The PDK used here is IHP SG13G2 with a modified .lib file: the timing, capacitance and power values were changed, while the .lef, .gds and wire RC files are unchanged. All results below are for the modified .lib, and differ from what the original PDK gives.

===== config.mk =====
export PLATFORM = ihp-sg13g2
export DESIGN_NAME = booth_product_accumulator_flat
export DESIGN_NICKNAME = d
export VERILOG_FILES = /design/src/rtl/booth_product_accumulator_pkg.sv /design/src/rtl/booth_product_accumulator_if.sv /design/src/rtl/booth_product_accumulator_sat.sv /design/src/rtl/booth_product_accumulator.sv /design/src/flat_wrapper.sv
export SDC_FILE = /design/constraint.sdc
export NUM_CORES = 1
export LEC_CHECK = 0
export BUFFER_PORTS_ARGS = -buffer_cell sg13g2_buf_2
export CELL_PAD_IN_SITES_DETAIL_PLACEMENT = 1
export CELL_PAD_IN_SITES_GLOBAL_PLACEMENT = 2
export CORE_ASPECT_RATIO = 0.6
export CORE_MARGIN = 24
export CORE_UTILIZATION = 38
export CTS_CLUSTER_DIAMETER = 60
export DETAILED_ROUTE_END_ITERATION = 10
export LIB_FILES = /design/modified/sg13g2_stdcell_typ_1p20V_25C.lib
export PLACE_DENSITY_LB_ADDON = 0.25
export SLEW_MARGIN = 40
export SYNTH_ARGS = -nofsm -noshare
export SYNTH_HDL_FRONTEND = slang
export SYNTH_SLANG_ARGS = --single-unit

===== constraint.sdc =====
create_clock -name clk -period 5.9 [get_ports clk]
set_input_delay 1.18 -clock clk [delete_from_list [all_inputs] [get_ports clk]]
set_output_delay 1.18 -clock clk [all_outputs]
set_load 0.05 [all_outputs]

===== src/rtl/booth_product_accumulator_pkg.sv =====
// Shared definitions for the Booth product accumulator: FSM state enum,
// default widths and signed range helpers used by the clamp/fit logic.
// No ports. All widths handled by the helpers must be <= 64.
package booth_acc_pkg;

  localparam int unsigned PROD_W_DEF  = 32;
  localparam int unsigned ACC_W_DEF   = 40;
  localparam int unsigned OUT_W_DEF   = 32;
  localparam int unsigned COUNT_W_DEF = 8;

  // ACCUM: collecting terms; HOLD: result pending with no group open.
  typedef enum logic [0:0] {
    ACCUM = 1'b0,
    HOLD  = 1'b1
  } state_t;

  // Largest signed value representable in w bits.
  function automatic logic signed [63:0] smax(input int unsigned w);
    return (64'sd1 <<< (w - 1)) - 64'sd1;
  endfunction

  // Smallest signed value representable in w bits.
  function automatic logic signed [63:0] smin(input int unsigned w);
    return -(64'sd1 <<< (w - 1));
  endfunction

  // True when v lies inside the w-bit signed range.
  function automatic logic fits(input logic signed [63:0] v, input int unsigned w);
    return (v >= smin(w)) && (v <= smax(w));
  endfunction

endpackage


===== src/rtl/booth_product_accumulator_if.sv =====
// Product-in / result-out handshake bundle of the Booth product accumulator.
// master: upstream producer + downstream consumer side (drives in_*, out_ready).
// slave : accumulator side (drives in_ready, out_*).
interface booth_product_accumulator_if
  import booth_acc_pkg::*;
#(
  parameter int unsigned PROD_W  = PROD_W_DEF,
  parameter int unsigned OUT_W   = OUT_W_DEF,
  parameter int unsigned COUNT_W = COUNT_W_DEF
);

  logic                      in_valid;
  logic                      in_ready;
  logic signed [PROD_W-1:0]  in_product;
  logic                      in_last;
  logic                      out_valid;
  logic                      out_ready;
  logic signed [OUT_W-1:0]   out_sum;
  logic [COUNT_W-1:0]        out_count;
  logic                      out_overflow;

  modport master (
    output in_valid, in_product, in_last, out_ready,
    input  in_ready, out_valid, out_sum, out_count, out_overflow
  );

  modport slave (
    input  in_valid, in_product, in_last, out_ready,
    output in_ready, out_valid, out_sum, out_count, out_overflow
  );

endinterface


===== src/rtl/booth_product_accumulator_sat.sv =====
// booth_acc_sat: combinational signed width reduction IN_W -> OUT_W.
// Ports: din (IN_W signed), dout (OUT_W signed), fit (din within OUT_W range).
// With BOOTH_ACC_SAT_EN defined dout clamps to the OUT_W signed range,
// otherwise dout is the plain truncation of din.
module booth_acc_sat
  import booth_acc_pkg::*;
#(
  parameter int unsigned IN_W  = ACC_W_DEF,
  parameter int unsigned OUT_W = OUT_W_DEF
) (
  input  logic signed [IN_W-1:0]  din,
  output logic signed [OUT_W-1:0] dout,
  output logic                    fit
);

  logic signed [63:0] din_ext;

  // Range check on the sign-extended value, then clamp or truncate.
  always_comb begin
    din_ext = 64'(din);
    fit     = fits(din_ext, OUT_W);
`ifdef BOOTH_ACC_SAT_EN
    if (fit) begin
      dout = din[OUT_W-1:0];
    end else if (din[IN_W-1]) begin
      dout = OUT_W'(smin(OUT_W));
    end else begin
      dout = OUT_W'(smax(OUT_W));
    end
`else
    dout = din[OUT_W-1:0];
`endif
  end

endmodule


===== src/rtl/booth_product_accumulator.sv =====
// booth_product_accumulator: sums groups of signed Booth products (delimited
// by in_last) into an ACC_W accumulator and emits one registered OUT_W result
// per group with term count and overflow flag.
// Ports: clk, rst (async, active-high), bus (slave modport: in_valid/in_ready/
// in_product/in_last, out_valid/out_ready/out_sum/out_count/out_overflow).
// Build option: BOOTH_ACC_SAT_EN selects saturating accumulate and output
// clamp instead of wrap/truncate. in_ready is combinational by design.
module booth_product_accumulator
  import booth_acc_pkg::*;
#(
  parameter int unsigned PROD_W  = PROD_W_DEF,
  parameter int unsigned ACC_W   = ACC_W_DEF,
  parameter int unsigned OUT_W   = OUT_W_DEF,
  parameter int unsigned COUNT_W = COUNT_W_DEF
) (
  input logic                         clk,
  input logic                         rst,
  booth_product_accumulator_if.slave  bus
);

  state_t                    state, state_next;
  logic signed [ACC_W-1:0]   acc, acc_next;
  logic [COUNT_W-1:0]        cnt, cnt_next;
  logic                      ovf, ovf_next;
  logic                      out_valid_q, out_valid_next;
  logic signed [OUT_W-1:0]   out_sum_q, out_sum_next;
  logic [COUNT_W-1:0]        out_count_q, out_count_next;
  logic                      out_overflow_q, out_overflow_next;

  logic                      beat;
  logic                      take;
  logic signed [ACC_W-1:0]   prod_ext;
  logic signed [ACC_W-1:0]   grp_sum;
  logic [COUNT_W-1:0]        grp_cnt;
  logic                      add_ovf;
  logic signed [OUT_W-1:0]   res_sum;
  logic                      res_fit;

  assign bus.in_ready     = !out_valid_q || bus.out_ready;
  assign bus.out_valid    = out_valid_q;
  assign bus.out_sum      = out_sum_q;
  assign bus.out_count    = out_count_q;
  assign bus.out_overflow = out_overflow_q;

  assign beat     = bus.in_valid && bus.in_ready;
  assign take     = out_valid_q && bus.out_ready;
  assign prod_ext = ACC_W'(bus.in_product);
  assign grp_cnt  = (&cnt) ? cnt : cnt + COUNT_W'(1);

`ifdef BOOTH_ACC_SAT_EN
  // One guard bit makes the true sum exact; the clamp's fit flag is the overflow.
  logic signed [ACC_W:0] sum_wide;
  logic                  acc_fit;

  assign sum_wide = (ACC_W + 1)'(acc) + (ACC_W + 1)'(prod_ext);
  assign add_ovf  = !acc_fit;

  booth_acc_sat #(
    .IN_W  (ACC_W + 1),
    .OUT_W (ACC_W)
  ) u_acc_sat (
    .din  (sum_wide),
    .dout (grp_sum),
    .fit  (acc_fit)
  );
`else
  // Wrapping add; overflow when operand signs agree and the result sign differs.
  assign grp_sum = acc + prod_ext;
  assign add_ovf = (acc[ACC_W-1] == prod_ext[ACC_W-1]) &&
                   (grp_sum[ACC_W-1] != acc[ACC_W-1]);
`endif

  booth_acc_sat #(
    .IN_W  (ACC_W),
    .OUT_W (OUT_W)
  ) u_out_sat (
    .din  (grp_sum),
    .dout (res_sum),
    .fit  (res_fit)
  );

  // State and datapath registers.
  always_ff @(posedge clk or posedge rst) begin
    if (rst) begin
      state          <= ACCUM;
      acc            <= '0;
      cnt            <= '0;
      ovf            <= 1'b0;
      out_valid_q    <= 1'b0;
      out_sum_q      <= '0;
      out_count_q    <= '0;
      out_overflow_q <= 1'b0;
    end else begin
      state          <= state_next;
      acc            <= acc_next;
      cnt            <= cnt_next;
      ovf            <= ovf_next;
      out_valid_q    <= out_valid_next;
      out_sum_q      <= out_sum_next;
      out_count_q    <= out_count_next;
      out_overflow_q <= out_overflow_next;
    end
  end

  // Next-state, accumulate and result-load logic.
  always_comb begin
    state_next        = state;
    acc_next          = acc;
    cnt_next          = cnt;
    ovf_next          = ovf;
    out_valid_next    = out_valid_q;
    out_sum_next      = out_sum_q;
    out_count_next    = out_count_q;
    out_overflow_next = out_overflow_q;

    if (take) begin
      out_valid_next = 1'b0;
    end

    if (beat) begin
      if (bus.in_last) begin
        // Close the group: publish the result and reopen an empty accumulator.
        out_valid_next    = 1'b1;
        out_sum_next      = res_sum;
        out_count_next    = grp_cnt;
        out_overflow_next = ovf || add_ovf || !res_fit;
        acc_next          = '0;
        cnt_next          = '0;
        ovf_next          = 1'b0;
      end else begin
        acc_next = grp_sum;
        cnt_next = grp_cnt;
        ovf_next = ovf || add_ovf;
      end
    end

    case (state)
      ACCUM: begin
        if (beat && bus.in_last) begin
          state_next = HOLD;
        end
      end
      HOLD: begin
        if (beat && !bus.in_last) begin
          state_next = ACCUM;
        end else if (take && !beat) begin
          state_next = ACCUM;
        end
      end
      default: state_next = ACCUM;
    endcase
  end

endmodule


===== src/flat_wrapper.sv =====
// flat-port wrapper written by rule: the top's interface ports become plain ports
module booth_product_accumulator_flat import booth_acc_pkg::*;
#(
  parameter int unsigned PROD_W  = PROD_W_DEF,
  parameter int unsigned ACC_W   = ACC_W_DEF,
  parameter int unsigned OUT_W   = OUT_W_DEF,
  parameter int unsigned COUNT_W = COUNT_W_DEF
)
  (clk, rst, bus_in_valid, bus_in_product, bus_in_last, bus_out_ready, bus_in_ready, bus_out_valid, bus_out_sum, bus_out_count, bus_out_overflow);
  booth_product_accumulator_if #(.PROD_W(PROD_W), .OUT_W(OUT_W), .COUNT_W(COUNT_W)) bus_i ();
  input logic clk;
  input logic rst;
  input wire logic [$bits(bus_i.in_valid)-1:0] bus_in_valid;
  input wire logic [$bits(bus_i.in_product)-1:0] bus_in_product;
  input wire logic [$bits(bus_i.in_last)-1:0] bus_in_last;
  input wire logic [$bits(bus_i.out_ready)-1:0] bus_out_ready;
  output wire logic [$bits(bus_i.in_ready)-1:0] bus_in_ready;
  output wire logic [$bits(bus_i.out_valid)-1:0] bus_out_valid;
  output wire logic [$bits(bus_i.out_sum)-1:0] bus_out_sum;
  output wire logic [$bits(bus_i.out_count)-1:0] bus_out_count;
  output wire logic [$bits(bus_i.out_overflow)-1:0] bus_out_overflow;
  assign bus_i.in_valid = bus_in_valid;
  assign bus_i.in_product = bus_in_product;
  assign bus_i.in_last = bus_in_last;
  assign bus_i.out_ready = bus_out_ready;
  assign bus_in_ready = bus_i.in_ready;
  assign bus_out_valid = bus_i.out_valid;
  assign bus_out_sum = bus_i.out_sum;
  assign bus_out_count = bus_i.out_count;
  assign bus_out_overflow = bus_i.out_overflow;
  booth_product_accumulator #(.PROD_W(PROD_W), .ACC_W(ACC_W), .OUT_W(OUT_W), .COUNT_W(COUNT_W)) u_core (.clk(clk), .rst(rst), .bus(bus_i));
endmodule

===== ihp-sg13g2_excerpts/config.mk =====
# Excerpt of ihp-sg13g2/config.mk
# The design's config.mk overrides what is set with ?=.
export DONT_USE_CELLS += \
sg13g2_lgcp_1 \
sg13g2_sighold \
sg13g2_slgcp_1 \
sg13g2_dfrbp_2
export CORE_MARGIN ?= 17.5
export PLACE_DENSITY ?= 0.65
export MIN_ROUTING_LAYER    ?= Metal2
export MAX_ROUTING_LAYER    ?= Metal5

===== ihp-sg13g2_excerpts/tech.lef =====
# Excerpt of ihp-sg13g2/lef/sg13g2_tech.lef
LAYER Metal2
  TYPE ROUTING ;
  DIRECTION VERTICAL ;
  PITCH 0.48 ;
  WIDTH 0.20 ;
END Metal2
LAYER Metal3
  TYPE ROUTING ;
  DIRECTION HORIZONTAL ;
  PITCH 0.42 ;
  WIDTH 0.20 ;
END Metal3
LAYER Metal4
  TYPE ROUTING ;
  DIRECTION VERTICAL ;
  PITCH 0.48 ;
  WIDTH 0.20 ;
END Metal4
LAYER Metal5
  TYPE ROUTING ;
  DIRECTION HORIZONTAL ;
  PITCH 0.42 ;
  WIDTH 0.20 ;
END Metal5
# Excerpt of ihp-sg13g2/lef/sg13g2_stdcell.lef
SITE CoreSite
  CLASS CORE ;
  SIZE 0.48 BY 3.78 ;
END CoreSite

===== ihp-sg13g2_excerpts/setRC.tcl =====
# Excerpt of ihp-sg13g2/setRC.tcl
# Resistance in kohm and capacitance in pF, per um of wire. Final timing uses extracted values instead.
set_layer_rc -layer Metal2 -resistance 2.53519E-03 -capacitance 1.69121E-04
set_layer_rc -layer Metal3 -resistance 1.54329E-03 -capacitance 1.82832E-04
set_layer_rc -layer Metal4 -resistance 6.31424E-04 -capacitance 1.66454E-04
set_layer_rc -layer Metal5 -resistance 6.84051E-04 -capacitance 8.57431E-05
set_wire_rc -signal -resistance 2.07259E-03 -capacitance 1.73072E-04
set_wire_rc -clock -resistance 2.48603E-03 -capacitance 1.44812E-04

===== ihp-sg13g2_excerpts/modified/cells.lib =====
/* modified .lib: these are not the original PDK's values */
/* An excerpt, not the whole library; the values are the modified ones that the flow read. Cells:
   for some kinds of gate, the type with the most total area after synthesis of the first run. Some
   cells of the worst setup path after layout of the first run are included. Some of that path's
   arcs have their delay table, with only the index points near the path's slews and loads. Of an
   arc's conditions, only those that set its delay on the path are kept. Further tables are
   examples, with their first few index points only. Other cells, attributes and tables are omitted.
   */
/* /design/modified/sg13g2_stdcell_typ_1p20V_25C.lib (modified) */
library (sg13g2_stdcell_typ_1p20V_25C) {
  delay_model : table_lookup;
  capacitive_load_unit (1,pf);
  leakage_power_unit : "1pW";
  time_unit : "1ns";
  voltage_unit : "1V";
  nom_voltage : 1.2;
  power_lut_template (POWER_7x7ds1) {
    variable_1 : input_transition_time;
    variable_2 : total_output_net_capacitance;
  }
  lu_table_template (TIMING_DELAY_7x7ds1) {
    variable_1 : input_net_transition;
    variable_2 : total_output_net_capacitance;
  }
  power_lut_template (passive_POWER_7x1ds1) {
    variable_1 : input_transition_time;
  }
  cell (sg13g2_a21oi_1) {
    area : 9.072;
    cell_leakage_power : 73.2653;
    pin (Y) {
      direction : "output";
      function : "!((A1*A2)+B1)";
    }
    pin (A1) {
      direction : "input";
      capacitance : 0.00226044;
    }
    pin (A2) {
      direction : "input";
      capacitance : 0.00228712;
    }
    pin (B1) {
      direction : "input";
      capacitance : 0.00215872;
    }
  }
  cell (sg13g2_a221oi_1) {
    area : 14.5152;
    pin (Y) {
      direction : "output";
      function : "!((A1*A2)+(B1*B2)+C1)";
      timing () {
        related_pin : "B2";
        timing_sense : negative_unate;
        timing_type : combinational;
        when : "(A1 * !A2 * B1 * !C1)";
        cell_fall (TIMING_DELAY_7x7ds1) {
          index_1 ("0.0186, 0.0966");
          index_2 ("0.001, 0.0234");
          values ( \
            "0.0498867, 0.144557", \
            "0.0800068, 0.18212" \
          );
        }
      }
    }
    pin (A1) {
      direction : "input";
      capacitance : 0.00222491;
    }
    pin (A2) {
      direction : "input";
      capacitance : 0.00225185;
    }
    pin (B1) {
      direction : "input";
      capacitance : 0.0021934;
    }
    pin (B2) {
      direction : "input";
      capacitance : 0.00226544;
    }
    pin (C1) {
      direction : "input";
      capacitance : 0.00214193;
    }
  }
  cell (sg13g2_and2_1) {
    area : 9.072;
    cell_leakage_power : 79.8138;
    pin (X) {
      direction : "output";
      function : "(A*B)";
    }
    pin (A) {
      direction : "input";
      capacitance : 0.0020849;
    }
    pin (B) {
      direction : "input";
      capacitance : 0.00207962;
    }
  }
  cell (sg13g2_and4_1) {
    area : 14.5152;
    pin (X) {
      direction : "output";
      function : "(A*B*C*D)";
      timing () {
        related_pin : "C";
        timing_sense : positive_unate;
        timing_type : combinational;
        cell_rise (TIMING_DELAY_7x7ds1) {
          index_1 ("0.0186, 0.0966");
          index_2 ("0.001, 0.0234");
          values ( \
            "0.169596, 0.273615", \
            "0.204981, 0.309361" \
          );
        }
      }
    }
    pin (A) {
      direction : "input";
      capacitance : 0.00194321;
    }
    pin (B) {
      direction : "input";
      capacitance : 0.00204655;
    }
    pin (C) {
      direction : "input";
      capacitance : 0.00204278;
    }
    pin (D) {
      direction : "input";
      capacitance : 0.0020493;
    }
  }
  cell (sg13g2_buf_1) {
    area : 7.2576;
    cell_leakage_power : 90.4599;
    pin (X) {
      direction : "output";
      function : "A";
    }
    pin (A) {
      direction : "input";
      capacitance : 0.00174281;
    }
  }
  cell (sg13g2_buf_2) {
    area : 9.072;
    pin (X) {
      direction : "output";
      function : "A";
      timing () {
        related_pin : "A";
        timing_sense : positive_unate;
        timing_type : combinational;
        cell_rise (TIMING_DELAY_7x7ds1) {
          index_1 ("0.0186, 0.0966");
          index_2 ("0.001, 0.0468");
          values ( \
            "0.0700854, 0.157753", \
            "0.116886, 0.205904" \
          );
        }
      }
    }
    pin (A) {
      direction : "input";
      capacitance : 0.00201683;
    }
  }
  cell (sg13g2_dfrbpq_1) {
    area : 48.9888;
    cell_leakage_power : 296.099;
    pin (Q) {
      direction : "output";
      function : "IQ";
      timing () {
        related_pin : "CLK";
        timing_sense : non_unate;
        timing_type : rising_edge;
        cell_rise (TIMING_DELAY_7x7ds1) {
          index_1 ("0.0186, 0.0966, 0.174");
          index_2 ("0.001, 0.0234, 0.039");
          values ( \
            "0.200079, 0.283592, 0.339036", \
            "0.24817, 0.332419, 0.388012", \
            "0.281027, 0.36512, 0.420699" \
          );
        }
      }
    }
    pin (CLK) {
      direction : "input";
      capacitance : 0.00282507;
      internal_power () {
        rise_power (passive_POWER_7x1ds1) {
          index_1 ("0.0186, 0.0966");
          values ( \
            "0.0125934, 0.012153" \
          );
        }
      }
    }
    pin (D) {
      direction : "input";
      capacitance : 0.00144801;
    }
    pin (RESET_B) {
      direction : "input";
      capacitance : 0.00518839;
    }
    ff (IQ,IQN) {
      clear : "RESET_B'";
      clocked_on : "CLK";
      next_state : "D";
    }
  }
  cell (sg13g2_inv_1) {
    area : 5.4432;
    cell_leakage_power : 28.9815;
    pin (Y) {
      direction : "output";
      function : "!(A)";
      timing () {
        related_pin : "A";
        timing_sense : negative_unate;
        timing_type : combinational;
        cell_rise (TIMING_DELAY_7x7ds1) {
          index_1 ("0.0186, 0.0966");
          index_2 ("0.001, 0.0234, 0.039");
          values ( \
            "0.0250889, 0.103574, 0.156327", \
            "0.0485967, 0.155402, 0.210257" \
          );
        }
      }
    }
    pin (A) {
      direction : "input";
      capacitance : 0.00197854;
    }
  }
  cell (sg13g2_mux2_1) {
    area : 18.144;
    cell_leakage_power : 155.194;
    pin (X) {
      direction : "output";
      function : "(!S*A0)+(S*A1)";
      timing () {
        related_pin : "A0";
        timing_sense : positive_unate;
        timing_type : combinational;
        cell_rise (TIMING_DELAY_7x7ds1) {
          index_1 ("0.0186, 0.0966");
          index_2 ("0.001, 0.0234, 0.039");
          values ( \
            "0.0660981, 0.125182, 0.16232", \
            "0.0958103, 0.155173, 0.192392" \
          );
        }
      }
    }
    pin (A0) {
      direction : "input";
      capacitance : 0.00239127;
    }
    pin (A1) {
      direction : "input";
      capacitance : 0.00248076;
    }
    pin (S) {
      direction : "input";
      capacitance : 0.00434327;
    }
  }
  cell (sg13g2_nand2_1) {
    area : 7.2576;
    cell_leakage_power : 64.9965;
    pin (Y) {
      direction : "output";
      function : "!(A*B)";
      timing () {
        related_pin : "A";
        timing_sense : negative_unate;
        timing_type : combinational;
        cell_rise (TIMING_DELAY_7x7ds1) {
          index_1 ("0.0966, 0.174");
          index_2 ("0.001, 0.0234");
          values ( \
            "0.0502614, 0.14894", \
            "0.0623062, 0.187804" \
          );
        }
      }
      internal_power () {
        related_pin : "B";
        rise_power (POWER_7x7ds1) {
          index_1 ("0.0186, 0.0966, 0.174");
          index_2 ("0.001, 0.0234");
          values ( \
            "0.00178388, 0.0019188", \
            "0.00164437, 0.00179431", \
            "0.00175076, 0.00173792" \
          );
        }
      }
    }
    pin (A) {
      direction : "input";
      capacitance : 0.00210673;
    }
    pin (B) {
      direction : "input";
      capacitance : 0.00217403;
    }
  }
  cell (sg13g2_nor2_1) {
    area : 7.2576;
    cell_leakage_power : 38.974;
    pin (Y) {
      direction : "output";
      function : "!(A+B)";
      timing () {
        related_pin : "B";
        timing_sense : negative_unate;
        timing_type : combinational;
        cell_rise (TIMING_DELAY_7x7ds1) {
          index_1 ("0.0966, 0.174");
          index_2 ("0.0234, 0.039");
          values ( \
            "0.247889, 0.357925", \
            "0.288468, 0.400073" \
          );
        }
      }
    }
    pin (A) {
      direction : "input";
      capacitance : 0.00215888;
    }
    pin (B) {
      direction : "input";
      capacitance : 0.00207253;
    }
  }
  cell (sg13g2_o21ai_1) {
    area : 9.072;
    cell_leakage_power : 55.7216;
    pin (Y) {
      direction : "output";
      function : "!((A1+A2)*B1)";
      timing () {
        related_pin : "A1";
        timing_sense : negative_unate;
        timing_type : combinational;
        cell_rise (TIMING_DELAY_7x7ds1) {
          index_1 ("0.0186, 0.0966, 0.174");
          index_2 ("0.001, 0.0234, 0.039");
          values ( \
            "0.0441154, 0.147594, 0.218449", \
            "0.0629299, 0.168981, 0.240024", \
            "0.0751634, 0.187285, 0.258587" \
          );
        }
      }
      internal_power () {
        related_pin : "B1";
        rise_power (POWER_7x7ds1) {
          index_1 ("0.0186, 0.0966");
          index_2 ("0.001, 0.0234, 0.039");
          values ( \
            "0.0017434, 0.00227209, 0.00226424", \
            "0.00158552, 0.00202911, 0.00206923" \
          );
        }
      }
    }
    pin (A1) {
      direction : "input";
      capacitance : 0.00242752;
    }
    pin (A2) {
      direction : "input";
      capacitance : 0.00240523;
    }
    pin (B1) {
      direction : "input";
      capacitance : 0.00231093;
    }
  }
  cell (sg13g2_or3_1) {
    area : 12.7008;
    cell_leakage_power : 53.6461;
    pin (X) {
      direction : "output";
      function : "(A+B+C)";
      timing () {
        related_pin : "A";
        timing_sense : positive_unate;
        timing_type : combinational;
        cell_rise (TIMING_DELAY_7x7ds1) {
          index_1 ("0.0186, 0.0966");
          index_2 ("0.001, 0.0234");
          values ( \
            "0.045835, 0.0938599", \
            "0.0748638, 0.123169" \
          );
        }
      }
    }
    pin (A) {
      direction : "input";
      capacitance : 0.00243858;
    }
    pin (B) {
      direction : "input";
      capacitance : 0.00237597;
    }
    pin (C) {
      direction : "input";
      capacitance : 0.0022589;
    }
  }
  cell (sg13g2_xnor2_1) {
    area : 14.5152;
    cell_leakage_power : 165.552;
    pin (Y) {
      direction : "output";
      function : "!(A^B)";
    }
    pin (A) {
      direction : "input";
      capacitance : 0.00455365;
    }
    pin (B) {
      direction : "input";
      capacitance : 0.00412153;
    }
  }
  cell (sg13g2_xor2_1) {
    area : 14.5152;
    pin (X) {
      direction : "output";
      function : "(A^B)";
      timing () {
        related_pin : "A";
        timing_sense : positive_unate;
        timing_type : combinational;
        when : "!B";
        cell_rise (TIMING_DELAY_7x7ds1) {
          index_1 ("0.0186, 0.0966");
          index_2 ("0.001, 0.0234");
          values ( \
            "0.068962, 0.197414", \
            "0.104354, 0.232156" \
          );
        }
      }
    }
    pin (A) {
      direction : "input";
      capacitance : 0.00465367;
    }
    pin (B) {
      direction : "input";
      capacitance : 0.00415984;
    }
  }
}

# results with the modified .lib
Word level (Yosys, flattened, before mapping):

Cells that the tools add are included.

* register bits after elaboration: 91
* bits of input ports: 37
* logic and storage cells: 31

* magnitude comparators: 2
* muxes and demuxes: 7
* eq/ne operators: 2
* reduce and logical (&&, ||, !) cells: 11
* add/subtract/negate cells: 2

Operators by type and width (number)
* $add 40x32->40: 1
* $ge 40x32->1 const B: 1
* $le 40x32->1 const B: 1
* $mux 40: 1
* $mux 8: 2
* $add 8x1->8 const B: 1
* $reduce_and 8->1: 1
* $logic_and 1x1->1: 4
* $mux 1: 4
* $logic_or 1x1->1: 3
* $logic_not 1->1: 2
* $reduce_and 2->1: 1
* $eq 1x1->1: 1
* $ne 1x1->1: 1

Logic depth before layout (Yosys ltp):

Gate-level depths: netlist of the first run.

* depth after elaboration: 5
* mapped depth: 15
* mapped depth without buffers: 12

Cells and area by module:

Synthesis of the first run repeated with hierarchy kept, for this count alone.

* cell total of the unflattened synthesis: 843
* area total of the unflattened synthesis: 12400.8 um2

Modules (own cells, without submodules)
* booth_product_accumulator: seq. area each 4458.0 um2, times used 1, cells each 803, area an instance 12090.5 um2
* booth_acc_sat: seq. area each 0.0 um2, times used 1, cells each 40, area an instance 310.3 um2

Least setup slack after synthesis of the first run:

Ideal clock, no wire load.

* path kind: in2reg
* from: in bus_in_product[6]
* to: reg u_core.out_overflow_q, in the netlist u_core.bus.out_overflow
* data required time: 5.727 ns
* stages on the path: 15
* setup slack: 2.756 ns
* arrival: 2.971 ns
* path buffers: 3
* cells stage by stage: buf_4 xor2_1 nand4_1 nor2b_2 a21oi_2 a221oi_1 buf_2 a21o_1 buf_8 nand3_1 mux2_1 xnor2_1 and4_1 and4_1 a221oi_1

* longest elaborated chain between the ends: 5
* elaborated cells on any way between the ends: 9
* those cells by class: add/sub (1); order compare (2); eq/ne (1); reduce/logical (5)

Ends and longest elaborated chain
* start, declared: line flat_wrapper.sv:14 `input wire logic [$bits(bus_i.in_product)-1:0] bus_in_product;`
* $add 40x32->40 (*): line booth_product_accumulator.sv:68 `assign grp_sum = acc + prod_ext;`
* $ge 40x32->1 (tied with other cells): line booth_product_accumulator_pkg.sv:29 `return (v >= smin(w)) && (v <= smax(w));`
* $logic_and 1x1->1 (on tied branches): line booth_product_accumulator_pkg.sv:29, booth_product_accumulator.sv:69
* $logic_not 1->1 or $logic_or 1x1->1 (tied branches): line booth_product_accumulator.sv:126 `out_overflow_next = ovf || add_ovf || !res_fit;`
* $logic_or 1x1->1 (*): line booth_product_accumulator.sv:126
* end signal, assigned: line booth_product_accumulator.sv:101 `out_overflow_q <= out_overflow_next;`
* end, declared: line booth_product_accumulator.sv:28 `logic out_overflow_q, out_overflow_next;`

Every way passes the cells marked *; elsewhere a longest branch is shown, timed or not.
A chain may end at the register's enable or synchronous reset.

Worst setup path in the final report of the first run:

* from: in bus_in_product[8]
* to: reg u_core.out_overflow_q, in the netlist u_core.bus.out_overflow

Same word-level chain as after synthesis.

Cells and area after synthesis of the first run, for the excerpt's cell types:

Cells by type
* dfrbpq_1: number 91, area of all instances 4458.0 um2
* o21ai_1: number 115, area of all instances 1043.3 um2
* nand2_1: number 111, area of all instances 805.6 um2
* xnor2_1: number 46, area of all instances 667.7 um2
* xor2_1: number 46, area of all instances 667.7 um2
* a21oi_1: number 61, area of all instances 553.4 um2
* buf_1: number 52, area of all instances 377.4 um2
* nor2_1: number 46, area of all instances 333.8 um2
* a221oi_1: number 17, area of all instances 246.8 um2
* buf_2: number 27, area of all instances 244.9 um2
* and2_1: number 23, area of all instances 208.7 um2
* inv_1: number 34, area of all instances 185.1 um2
* mux2_1: number 9, area of all instances 163.3 um2
* or3_1: number 12, area of all instances 152.4 um2
* and4_1: number 5, area of all instances 72.6 um2
* types not in the excerpt (18): number 167, area of all instances 1933.7 um2
* total: number 862, area of all instances 12114.3 um2

Slew, load and delay along the final worst setup path of the first run:

Extracted parasitics: loads include the wires, and delays are computed at the effective capacitance, not at the whole load.

* path kind: in2reg
* arrival at the input port: 1.1800 ns

Arc by arc
* buf_2: pins A -> X, edge in and out rise -> rise, wire delay to the input 0.0001 ns, input transition 0.0001 ns, fanout 6, load capacitance 0.0219 pF, cell delay 0.0986 ns, arrival at the output 1.2787 ns
* xor2_1: pins A -> X, edge in and out rise -> rise, wire delay to the input 0.0002 ns, input transition 0.0670 ns, fanout 4, load capacitance 0.0206 pF, cell delay 0.2029 ns, arrival at the output 1.4818 ns
* nand4_1: pins C -> Y, edge in and out rise -> fall, wire delay to the input 0.0002 ns, input transition 0.1851 ns, fanout 1, load capacitance 0.0050 pF, cell delay 0.1825 ns, arrival at the output 1.6646 ns
* nor2b_2: pins A -> Y, edge in and out fall -> rise, wire delay to the input 0.0000 ns, input transition 0.1308 ns, fanout 1, load capacitance 0.0062 pF, cell delay 0.0906 ns, arrival at the output 1.7552 ns
* a21oi_2: pins A2 -> Y, edge in and out rise -> fall, wire delay to the input 0.0001 ns, input transition 0.0751 ns, fanout 5, load capacitance 0.0280 pF, cell delay 0.1220 ns, arrival at the output 1.8773 ns
* a221oi_1: pins B2 -> Y, edge in and out fall -> rise, wire delay to the input 0.0007 ns, input transition 0.1122 ns, fanout 4, load capacitance 0.0176 pF, cell delay 0.2904 ns, arrival at the output 2.1684 ns
* a21oi_1: pins A2 -> Y, edge in and out rise -> fall, wire delay to the input 0.0002 ns, input transition 0.2776 ns, fanout 3, load capacitance 0.0130 pF, cell delay 0.1811 ns, arrival at the output 2.3497 ns
* nor2_1: pins B -> Y, edge in and out fall -> rise, wire delay to the input 0.0002 ns, input transition 0.1214 ns, fanout 8, load capacitance 0.0355 pF, cell delay 0.3462 ns, arrival at the output 2.6961 ns
* nand3_1: pins A -> Y, edge in and out rise -> fall, wire delay to the input 0.0005 ns, input transition 0.3708 ns, fanout 1, load capacitance 0.0033 pF, cell delay 0.1539 ns, arrival at the output 2.8505 ns
* nand2_1: pins A -> Y, edge in and out fall -> rise, wire delay to the input 0.0000 ns, input transition 0.1210 ns, fanout 1, load capacitance 0.0033 pF, cell delay 0.0649 ns, arrival at the output 2.9154 ns
* and4_1: pins C -> X, edge in and out rise -> rise, wire delay to the input 0.0000 ns, input transition 0.0496 ns, fanout 1, load capacitance 0.0099 pF, cell delay 0.2252 ns, arrival at the output 3.1406 ns
* and4_1: pins D -> X, edge in and out rise -> rise, wire delay to the input 0.0002 ns, input transition 0.0808 ns, fanout 1, load capacitance 0.0030 pF, cell delay 0.2115 ns, arrival at the output 3.3523 ns
* a221oi_1: pins B2 -> Y, edge in and out rise -> fall, wire delay to the input 0.0000 ns, input transition 0.0500 ns, fanout 1, load capacitance 0.0030 pF, cell delay 0.0710 ns, arrival at the output 3.4233 ns

* arrival: 3.4233 ns
* data required time: 6.0670 ns
* setup slack: 2.6436 ns

# results with the modified .lib
==> qor.yml, run 1 <==
route:
  drt_wl_total_mm: 28.7
  route.vias.total: 6005
  drt_pass1_iterations: 4
  drtIter0Drc: 280
  ant_nets: 0
  viasPerCell: 6.53
  routedWlPerCell_um: 31.2
  drc: 0
worst_setup_path:
  cp_max_fo: 8
  critPathArrivalTime_ns: 3.42
  cp-end-kind: "flip-flop"
  cp-start-kind: "primary input"
  cp.required_ns: 6.07
  crit_type: "primary input to flip-flop"
die:
  tap_cells: 0
  dieArea_sq_um: 51900
  rows: 35
  die_w_um: 279
  io_pins: 80
  core_area_sq_um: 30500
  die_y_um: 186
  floorplan.initialDensity_pct: 39.7
clocking:
  htreeDepth: 4
  clock_latency_ns: 0.34
  cts_hold_buf: 0
  cts_tree: "done"
  path_clk_slew_ns: 0.04
  clock-root-buffer: "buf_8"
  clock-sinks: 91
  cts_resized: 0
  clockBufferDepth: 2
  cts_buffers: 17
  post-cts-setup-buffers: 0
global_route:
  grt_pass1_vias: 6536
  grt_overflow: 0
  grt_util_metal2_pct: 17.4
  track_usage_pct: 7.39
  grt_pass1_wl_mm: 44.9
  top_usage_layer: "Metal2"
  grt_use_metal3_pct: 12.6
  grt_max_degree: 17
  antenna_found_initial: 0
  grtUsagemetal4_pct: 0
sta:
  slew_violations: 0
  rsz0062_at_grt: "false"
  setup_tns_ns: 0
  relSlewSlack_pct: 79.9
  fanout_violations: 1
  finClkSkew_ns: 0.00553
  max_freq_mhz: 307
  period_needed_ns: 3.26
  worst_pin_slew_ns: 0.505
  final_hold_viol_count: 0
  finalSetupViolCount: 0
  finalCritPeriodShare_pct: 55.2
outcome:
  violations: "fanout limit"
  outcome: "finished with violations"
logic_synthesis:
  syn_area_per_cell_sq_um: 14.1
  yosysWarnings: 1
  syn_nets: 899
  synth_area_sq_um: 12100
  synthTopCellsByArea: "dfrbpq_1 (37%), o21ai_1 (8.6%), nand2_1 (6.6%)"
  syn-instance-count: 862
  synth_cell_type_count: 33
  synthDominantCellAreaShare_pct: 36.8
  synth.yosys.seq_area_share_pct: 36.8
  ys_seq_elements: 91
  yosys.area.top_type: "dfrbpq_1"
placement:
  dp_hpwl_mm: 22.7
  gp_congestion: 0.517
  dp_cells: 897
  port_buffers: 79
layout:
  num_antenna_cells: 0
  final_nets: 953
  final_common_cell: "o21ai_1"
  drive_gt1_share_pct: 12.2
  area_growth_pct: 8.06
  fin_cells: 919
  final_cell_mix: "o21ai_1 (115), nand2_1 (111), dfrbpq_1 (91)"
power:
  powerDensity_nw_per_um2: 224
  p_leak_nw: 852
  vdd_drop_max_uv: 3230
min_path:
  hold_path.class: "flip-flop to flip-flop"
run:
  max_cap_viol_count: 0
-- Yosys cell counts --
library cell	number
nand3b_1	2
a21oi_1	61
nand2b_1	12
a21o_1	27
nor4_2	3
buf_2	27
nor2b_1	7
or3_1	12
a221oi_1	17
nor4_1	7
nand2_1	111
and3_1	8
nor2_2	3
mux2_1	9
nor3_1	19
nor2b_2	1
buf_4	11
nand3_1	16
inv_1	34
buf_8	7
o21ai_1	115
or2_1	15
a21oi_2	2
xor2_1	46
nor2_1	46
a22oi_1	13
and3_2	2
xnor2_1	46
and4_1	5
dfrbpq_1	91
nand4_1	12
buf_1	52
and2_1	23
-- state kept, by name, indices dropped and copies added, names as in the netlist --
register / count
u_core.acc: 40
u_core.bus.out_sum: 32
u_core.bus.out_count: 8
u_core.cnt: 8
u_core.bus.out_overflow: 1
u_core.bus.out_valid: 1
u_core.ovf: 1
-- worst max-delay path, cell delays in order --
cell and delay, ns:
buf_2 0.10, xor2_1 0.20, nand4_1 0.18, nor2b_2 0.09
a21oi_2 0.12, a221oi_1 0.29, a21oi_1 0.18, nor2_1 0.35
nand3_1 0.15, nand2_1 0.06, and4_1 0.23, and4_1 0.21
a221oi_1 0.07
-- stage by stage --
stage	total power [W]	area, sq um	utilization (%)	worst slack [ns]	hold slack [ns]
after floorplan	0.00212	12100	-	2.41	0.313
after global placement	0.00231	12300	40.3	2.40	0.310
after detailed placement	0.00235	12300	40.3	2.30	0.317
after CTS	0.00295	13100	42.9	2.69	0.332
after global routing	0.00309	13100	42.9	2.32	0.341
final	0.00293	13100	42.9	2.64	0.326
-- cell type report --
class | count | area, sq um
flip-flops and latches | 91 | 4460
multi-input cells | 640 | 6520
inverters | 34 | 185
clock buffers | 22 | 822
fillers | 2179 | 17400
repair buffers | 132 | 1100
-- power breakdown --
group / switching (W) / total (W) / internal [W]
logic: 0.000590 / 0.000946 / 0.000356
clock network: 0.000198 / 0.000596 / 0.000397
registers: 0.000117 / 0.00139 / 0.00127
total: 0.000906 / 0.00293 / 0.00202
-- path summary, 6_finish.rpt --
check                                                  start                                  end  slack [ns]  cells past startpoint
max                                        bus_in_product[8]  u_core.bus.out_overflow$_DFFE_PP0P_        2.64                     13
min                        u_core.bus.out_sum[0]$_DFFE_PP0P_    u_core.bus.out_sum[0]$_DFFE_PP0P_        0.33                      2
max reg2reg                        u_core.acc[7]$_DFFE_PP0P_  u_core.bus.out_overflow$_DFFE_PP0P_        3.23                     13
min reg2reg                u_core.bus.out_sum[0]$_DFFE_PP0P_    u_core.bus.out_sum[0]$_DFFE_PP0P_        0.33                      2
max in group asynchronous                                rst    u_core.bus.out_sum[0]$_DFFE_PP0P_        3.33                      6
min in group asynchronous                                rst   u_core.bus.out_sum[24]$_DFFE_PP0P_        1.28                      2
-- routing by layer --
metal	vias up	share of wire [%]	wire length, um
Metal5	-	0	0
Metal4	0	1.6	452
Metal3	86	48	13700
Metal2	2845	51	14500
Metal1	3074	-	-
-- logic make-up (layout without fill, tap and decap cells) --
logic type	Yosys count	in the layout	synth area share (%)
buffers and inverters	131	188	9.35
flip-flops	91	91	36.8
AO/OA/AOI/OAI	235	235	19.5
multiplexers	9	9	1.35
XOR/XNOR	92	92	11.0
AND/OR/NAND/NOR	304	304	22.0
No activity file was read; power rests on OpenSTA's default activity.
==> run 2: changes to the inputs <==
- clock period: 5.9 -> 3.1 ns (I/O delays scaled with it)
# results with the modified .lib
==> run 2 against run 1 <==
  * The run still ends with fanout limit unresolved
  * Clock skew up 0.0091 ns
  * First-iteration DRC count rose by 3.2%
  * Cell count grew 0.65%
  * Hold slack worse by 0.0013 ns
  * Combinational power grew 90%
  * Cell area rose by 0.37%
  * Die area stayed put
  * Global-route usage decreased by 0.074 points
  * Count of clock-buffer cells in the layout is the same
  * Via count increased by 0.82%
  * Critical path depth stayed put
  * Critical endpoint unchanged
  * Largest cell class unchanged
  * Largest power group unchanged
  * Highest routed layer unchanged
==> qor.yml, run 2 (synthesis results as in run 1) <==
outcome:
  outcome: "finished with violations"  # unchanged
  violations: "fanout limit"  # unchanged
layout:
  fillers: 2153  # was 2179
  largest-register: "u_core.acc"  # unchanged
  multi_input_area_sq_um: 6520  # unchanged
  drive_gt1_share_pct: 12.4  # was 12.2%
  final_cell_mix: "o21ai_1 (115), nand2_1 (111), dfrbpq_1 (91)"  # unchanged
  area_growth_pct: 8.46  # was 8.06%
  final-seq-area_sq_um: 4460  # unchanged
  final_nets: 959  # was 953
  largest_reg_flops: 40  # unchanged
  num_antenna_cells: 0  # unchanged
  final_common_cell: "o21ai_1"  # unchanged
worst_setup_path:
  r2r_start: "u_core.acc[7]$_DFFE_PP0P_"  # unchanged
  reg2reg_depth: 13  # unchanged
  cp_max_fo: 6  # was 8
  rrSetupSlack_ns: 0.44  # was 3.23 ns
  cp.required_ns: 3.27  # was 6.07 ns
  critPathArrivalTime_ns: 2.83  # was 3.42 ns
  crit_type: "flip-flop to flip-flop"  # was primary input to flip-flop
  timing.rr.end: "u_core.bus.out_overflow$_DFFE_PP0P_"  # unchanged
  cp-start-kind: "flip-flop"  # was primary input
  cp-end-kind: "flip-flop"  # unchanged
placement:
  gp_congestion: 0.519  # was 0.517
  dp_hpwl_mm: 22.4  # was 22.7 mm
  port_buffers: 79  # unchanged
global_route:
  grt_pass1_vias: 6592  # was 6536
  antenna_found_initial: 0  # unchanged
  grt_max_degree: 17  # unchanged
  track_usage_pct: 7.31  # was 7.39%
  grt_pass1_wl_mm: 44.5  # was 44.9 mm
  grt_overflow: 0  # unchanged
route:
  routedWlPerCell_um: 30.7  # was 31.2 um
  drtIter0Drc: 289  # was 280
  route.vias.total: 6054  # was 6005
  drc: 0  # unchanged
  wl_metal4_um: 409  # was 452 um
  drt_pass1_iterations: 4  # unchanged
  ant_nets: 0  # unchanged
  wl_metal2_mm: 14.1  # was 14.5 mm
  metal3WireLength_mm: 13.9  # was 13.7 mm
  top_layer: "Metal4"  # unchanged
  drt_wl_total_mm: 28.4  # was 28.7 mm
  viasPerCell: 6.54  # was 6.53
clocking:
  cts_resized: 0  # unchanged
  cts_tree: "done"  # unchanged
  clockBufferDepth: 2  # unchanged
  clock-sinks: 91  # unchanged
  cts_hold_buf: 0  # unchanged
  clock-root-buffer: "buf_8"  # unchanged
  cts_buffers: 17  # unchanged
  clock_latency_ns: 0.35  # was 0.34 ns
  post-cts-setup-buffers: 0  # unchanged
  htreeDepth: 4  # unchanged
  path_clk_slew_ns: 0.04  # about the same
run:
  max_cap_viol_count: 0  # unchanged
die:
  floorplan.initialDensity_pct: 39.7  # unchanged
  tap_cells: 0  # unchanged
  die_y_um: 186  # unchanged
  io_pins: 80  # unchanged
  core_area_sq_um: 30500  # unchanged
  die_w_um: 279  # unchanged
  rows: 35  # unchanged
  dieArea_sq_um: 51900  # unchanged
sta:
  fanout_violations: 1  # unchanged
  finalCritPeriodShare_pct: 86.0
  worst_pin_slew_ns: 0.378  # was 0.505 ns
  relSlewSlack_pct: 84.9  # was 79.9%
  rsz0062_at_grt: "false"  # unchanged
  hold_ws_ns: 0.325  # was 0.326 ns
  setup_tns_ns: 0  # unchanged
  finalSetupViolCount: 0  # unchanged
  finClkSkew_ns: 0.0146  # was 0.00553 ns
  period_needed_ns: 2.66
  final_hold_viol_count: 0  # unchanged
  slew_violations: 0  # unchanged
  max_freq_mhz: 375
power:
  powerDensity_nw_per_um2: 424  # was 224 nW/um^2
  vdd_drop_max_uv: 5970  # was 3230 uV
  p_leak_nw: 852  # about the same
min_path:
  min_from: "u_core.bus.out_sum[27]$_DFFE_PP0P_"  # was u_core.bus.out_sum[0]$_DFFE_PP0P_
  min_delay_path_depth: 2  # unchanged
  hold_end: "u_core.bus.out_sum[27]$_DFFE_PP0P_"  # was u_core.bus.out_sum[0]$_DFFE_PP0P_
  hold_path.class: "flip-flop to flip-flop"  # unchanged
[run 2: worst max path at each step]
stage,from,endpoint,slack (ns),depth (start not counted)
2_1_floorplan,rst,u_core.acc[0]$_DFFE_PP0P_,0.17,1
3_3_place_gp,bus_in_product[5],u_core.bus.out_overflow$_DFFE_PP0P_,0.22,13
3_5_place_dp,bus_in_product[23],u_core.bus.out_overflow$_DFFE_PP0P_,0.14,13
4_1_cts,u_core.acc[7]$_DFFE_PP0P_,u_core.bus.out_overflow$_DFFE_PP0P_,0.52,13
5_1_grt,u_core.acc[5]$_DFFE_PP0P_,u_core.bus.out_overflow$_DFFE_PP0P_,0.21,13
6_report,u_core.acc[7]$_DFFE_PP0P_,u_core.bus.out_overflow$_DFFE_PP0P_,0.44,13
[run 2: final cells by class]
type | instances | share of cell area [%]
clock buffer | 22 | 6.26
inverter | 34 | 1.41
multi-input combinational | 640 | 49.7
sequential | 91 | 33.9
timing repair buffer | 138 | 8.75
[run 2: per-layer routing]
layer   GRT usage, %  vias up
Metal3          12.9       84
Metal5             0        -
Metal1             -     3094
Metal4             0        0
Metal2          16.7     2876
[run 2: report_power, final]
group          internal, W  switching (W)
clock network     0.000756       0.000383
registers          0.00242       0.000217
logic             0.000680        0.00112
[run 2: per-stage QoR]
| step | area [sq um] | power [W] | utilization (%) | setup slack, ns | cells |
|---|---|---|---|---|---|
| after CTS | 13100 | 0.00561 | 43.1 | 0.519 | 925 |
| after global routing | 13100 | 0.00589 | 43.1 | 0.214 | 925 |
| after global placement | 12300 | 0.00440 | 40.4 | 0.217 | 903 |
| after floorplan | 12100 | 0.00403 | - | 0.174 | 862 |
| after detailed placement | 12300 | 0.00447 | 40.4 | 0.137 | 903 |
| final | 13100 | 0.00558 | 43.1 | 0.435 | 925 |
[run 2: worst max-delay path: stages (launching register included)]
cell,delay [ns]
dfrbpq_1,0.28
buf_1,0.19
xor2_1,0.12
nand4_1,0.14
nor2b_2,0.09
a21oi_2,0.11
a221oi_1,0.31
a21oi_1,0.15
o21ai_1,0.09
nand4_1,0.20
nor4_1,0.23
and4_1,0.28
and4_1,0.21
a221oi_1,0.08
==> run 3: changes to the inputs <==
- CORE_UTILIZATION: 38 -> 35
- clock period: 3.1 -> 2.4 ns (I/O delays scaled with it)
# results with the modified .lib
==> run 3 against run 2 <==
  * The flow still finishes with violations (fanout limit)
  * Register-to-register slack got worse by 0.39 ns
  * Critical path depth unchanged
  * Clock power increased by 27%
  * Global-route usage hardly changed
  * Hold slack better by 0.0041 ns
  * Sequential share of layout area fell by 2.5 points
  * Via count increased by 6.4%
  * Flip-flop and latch count is the same
  * Routed wire length grew 6.8%
  * Cell count up 15%
  * Clock skew decreased by 0.011 ns
  * Core utilization shrank 0.65 points
  * Highest routed layer unchanged
==> qor.yml, run 3 (synthesis results as in run 1) <==
outcome:
  outcome: "finished with violations"  # unchanged
  violations: "fanout limit"  # unchanged
clocking:
  clockBufferDepth: 2  # unchanged
  htreeDepth: 4  # unchanged
  path_clk_slew_ns: 0.04  # about the same
  cts_tree: "done"  # unchanged
  cts_buffers: 17  # unchanged
  clock-root-buffer: "buf_8"  # unchanged
  clock-sinks: 91  # unchanged
  clock_latency_ns: 0.35  # about the same
worst_setup_path:
  rrSetupSlack_ns: 0.05  # was 0.44 ns
  cp.required_ns: 2.58  # was 3.27 ns
  path_delay_family: "simple AND/OR/NAND/NOR gates"  # unchanged
  crit_buf_inv: 1  # unchanged
  path_common_cell: "a221oi_1"
  crit_type: "flip-flop to flip-flop"  # unchanged
  cp-end-kind: "flip-flop"  # unchanged
  cp-start-kind: "flip-flop"  # unchanged
  slowest_delay_ns: 0.27  # was 0.31 ns
  timing.rr.end: "u_core.bus.out_overflow$_DFFE_PP0P_"  # unchanged
  reg2reg_depth: 13  # unchanged
  cp_cell_sequence: "and2_2, a221oi_1, a22oi_1, a21oi_2, a221oi_1, buf_1, a21oi_1, o21ai_1, nand4_1, nor4_1, and4_1, and4_1, a221oi_1"  # was buf_1, xor2_1, nand4_1, nor2b_2, a21oi_2, a221oi_1, a21oi_1, o21ai_1, nand4_1, nor4_1, and4_1, and4_1, a221oi_1
  critPathArrivalTime_ns: 2.53  # was 2.83 ns
  cp_max_fo: 5  # was 6
  critPathSlowestCell: "dfrbpq_2"  # was a221oi_1
  r2r_start: "u_core.acc[3]$_DFFE_PP0P_"  # was u_core.acc[7]$_DFFE_PP0P_
route:
  viasPerCell: 6.05  # was 6.54
  drt_wl_total_mm: 30.4  # was 28.4 mm
  route.vias.total: 6442  # was 6054
  ant_nets: 0  # unchanged
  drc: 0  # unchanged
  routedWlPerCell_um: 28.5  # was 30.7 um
  wl_metal2_mm: 15.6  # was 14.1 mm
  drt_pass1_iterations: 4  # unchanged
  drtIter0Drc: 248  # was 289
  metal3WireLength_mm: 14.6  # was 13.9 mm
  wl_metal4_um: 157  # was 409 um
global_route:
  grt_overflow: 0  # unchanged
  antenna_found_initial: 0  # unchanged
  grt_pass1_vias: 7077  # was 6592
  grt_pass1_wl_mm: 47.9  # was 44.5 mm
  track_usage_pct: 7.31  # about the same
  grt_max_degree: 17  # unchanged
layout:
  final_area_sq_um: 14300  # was 13100 sq um
  drive_gt1_share_pct: 13.8  # was 12.4%
  largest-register: "u_core.acc"  # unchanged
  fillers: 2471  # was 2153
  final_nets: 1099  # was 959
  final_common_cell: "buf_1"  # was o21ai_1
  area_growth_pct: 17.6  # was 8.46%
  num_antenna_cells: 0  # unchanged
  final_cell_mix: "buf_1 (184), o21ai_1 (115), nand2_1 (108)"  # was o21ai_1 (115), nand2_1 (111), dfrbpq_1 (91)
  largest_reg_flops: 40  # unchanged
die:
  io_pins: 80  # unchanged
  die_w_um: 288  # was 279 um
  rows: 37  # was 35
  floorplan.initialDensity_pct: 36.1  # was 39.7%
  die_y_um: 192  # was 186 um
  dieArea_sq_um: 55400  # was 51900 sq um
  core_area_sq_um: 33600  # was 30500 sq um
  tap_cells: 0  # unchanged
power:
  vdd_drop_max_uv: 7040  # was 5970 uV
  powerDensity_nw_per_um2: 523  # was 424 nW/um^2
  p_leak_nw: 936  # was 852 nW
sta:
  finClkSkew_ns: 0.00355  # was 0.0146 ns
  max_freq_mhz: 425  # was 375 MHz
  worst_pin_slew_ns: 0.394  # was 0.378 ns
  period_needed_ns: 2.35  # was 2.66 ns
  slew_violations: 0  # unchanged
  final_hold_viol_count: 0  # unchanged
  finalCritPeriodShare_pct: 98.1  # was 86.0%
  fanout_violations: 1  # unchanged
  rsz0062_at_grt: "true"  # was false
  finalSetupViolCount: 0  # unchanged
  setup_tns_ns: 0  # unchanged
  relSlewSlack_pct: 84.3  # was 84.9%
min_path:
  min_from: "u_core.bus.out_sum[31]$_DFFE_PP0P_"  # was u_core.bus.out_sum[27]$_DFFE_PP0P_
  hold_end: "u_core.bus.out_sum[31]$_DFFE_PP0P_"  # was u_core.bus.out_sum[27]$_DFFE_PP0P_
  hold_path.class: "flip-flop to flip-flop"  # unchanged
  min_delay_path_depth: 2  # unchanged
placement:
  dp_hpwl_mm: 24.5  # was 22.4 mm
  dpl_cell_area_sq_um: 13200  # was 12300 sq um
  gp_congestion: 0.498  # was 0.519
  port_buffers: 79  # unchanged
run:
  max_cap_viol_count: 0  # unchanged
[run 3: what timing repair did]
action	4_1_cts	5_1_grt
hold buffers	0	0
pin swaps	1	17
setup buffers	2	18
endpoints found under the setup margin	1	11
gates resized for setup	2	23
cloned	0	0
[run 3: stage by stage]
step | total power [W] | setup slack, ns | utilization, % | hold WS (ns) | std cells
after floorplan | 0.00520 | 0.0230 | - | 0.313 | 862
after global placement | 0.00587 | -0.163 | 39.4 | 0.311 | 1025
after detailed placement | 0.00597 | -0.316 | 39.4 | 0.317 | 1025
after CTS | 0.00744 | 0.00347 | 41.9 | 0.331 | 1049
after global routing | 0.00791 | -0.228 | 42.5 | 0.345 | 1065
final | 0.00746 | 0.0453 | 42.5 | 0.329 | 1065
[run 3: worst max path at each step]
stage	from	to	slack, ns	depth (start not counted)
after floorplan	bus_in_product[5]	u_core.bus.out_overflow$_DFFE_PP0P_	0.02	15
after global placement	bus_in_product[8]	u_core.bus.out_overflow$_DFFE_PP0P_	-0.16	15
after detailed placement	bus_in_product[17]	u_core.bus.out_overflow$_DFFE_PP0P_	-0.32	14
after CTS	u_core.acc[3]$_DFFE_PP0P_	u_core.bus.out_overflow$_DFFE_PP0P_	0.003	13
after global routing	u_core.acc[5]$_DFFE_PP0P_	u_core.bus.out_overflow$_DFFE_PP0P_	-0.23	14
final	u_core.acc[3]$_DFFE_PP0P_	u_core.bus.out_overflow$_DFFE_PP0P_	0.05	13
[run 3: layer usage]
layer,part of all wire (%),up-vias,track usage [%]
Metal5,0,-,0
Metal4,0.52,0,0
Metal3,48,46,12.9
Metal2,51,3013,16.8
Metal1,-,3383,-
[run 3: area by class of cell]
cell class              count  area [sq um]  share of cell area, %
inverters                  34           187                   1.31
repair buffers            278          2190                   15.4
flip-flops and latches     91          4470                   31.4
multi-input cells         640          6580                   46.2
clock buffers              22           822                   5.77
[run 3: worst register-to-register path: stages, from the launching register on]
cell	delay [ns]
dfrbpq_2	0.27
and2_2	0.17
a221oi_1	0.06
a22oi_1	0.16
a21oi_2	0.12
a221oi_1	0.24
buf_1	0.17
a21oi_1	0.08
o21ai_1	0.08
nand4_1	0.17
nor4_1	0.19
and4_1	0.25
and4_1	0.17
a221oi_1	0.08
[run 3: report_power, final]
group          total [W]  internal (W)  switching, W
registers        0.00339       0.00313      0.000254
logic            0.00262       0.00104       0.00158
clock network    0.00145      0.000977      0.000470
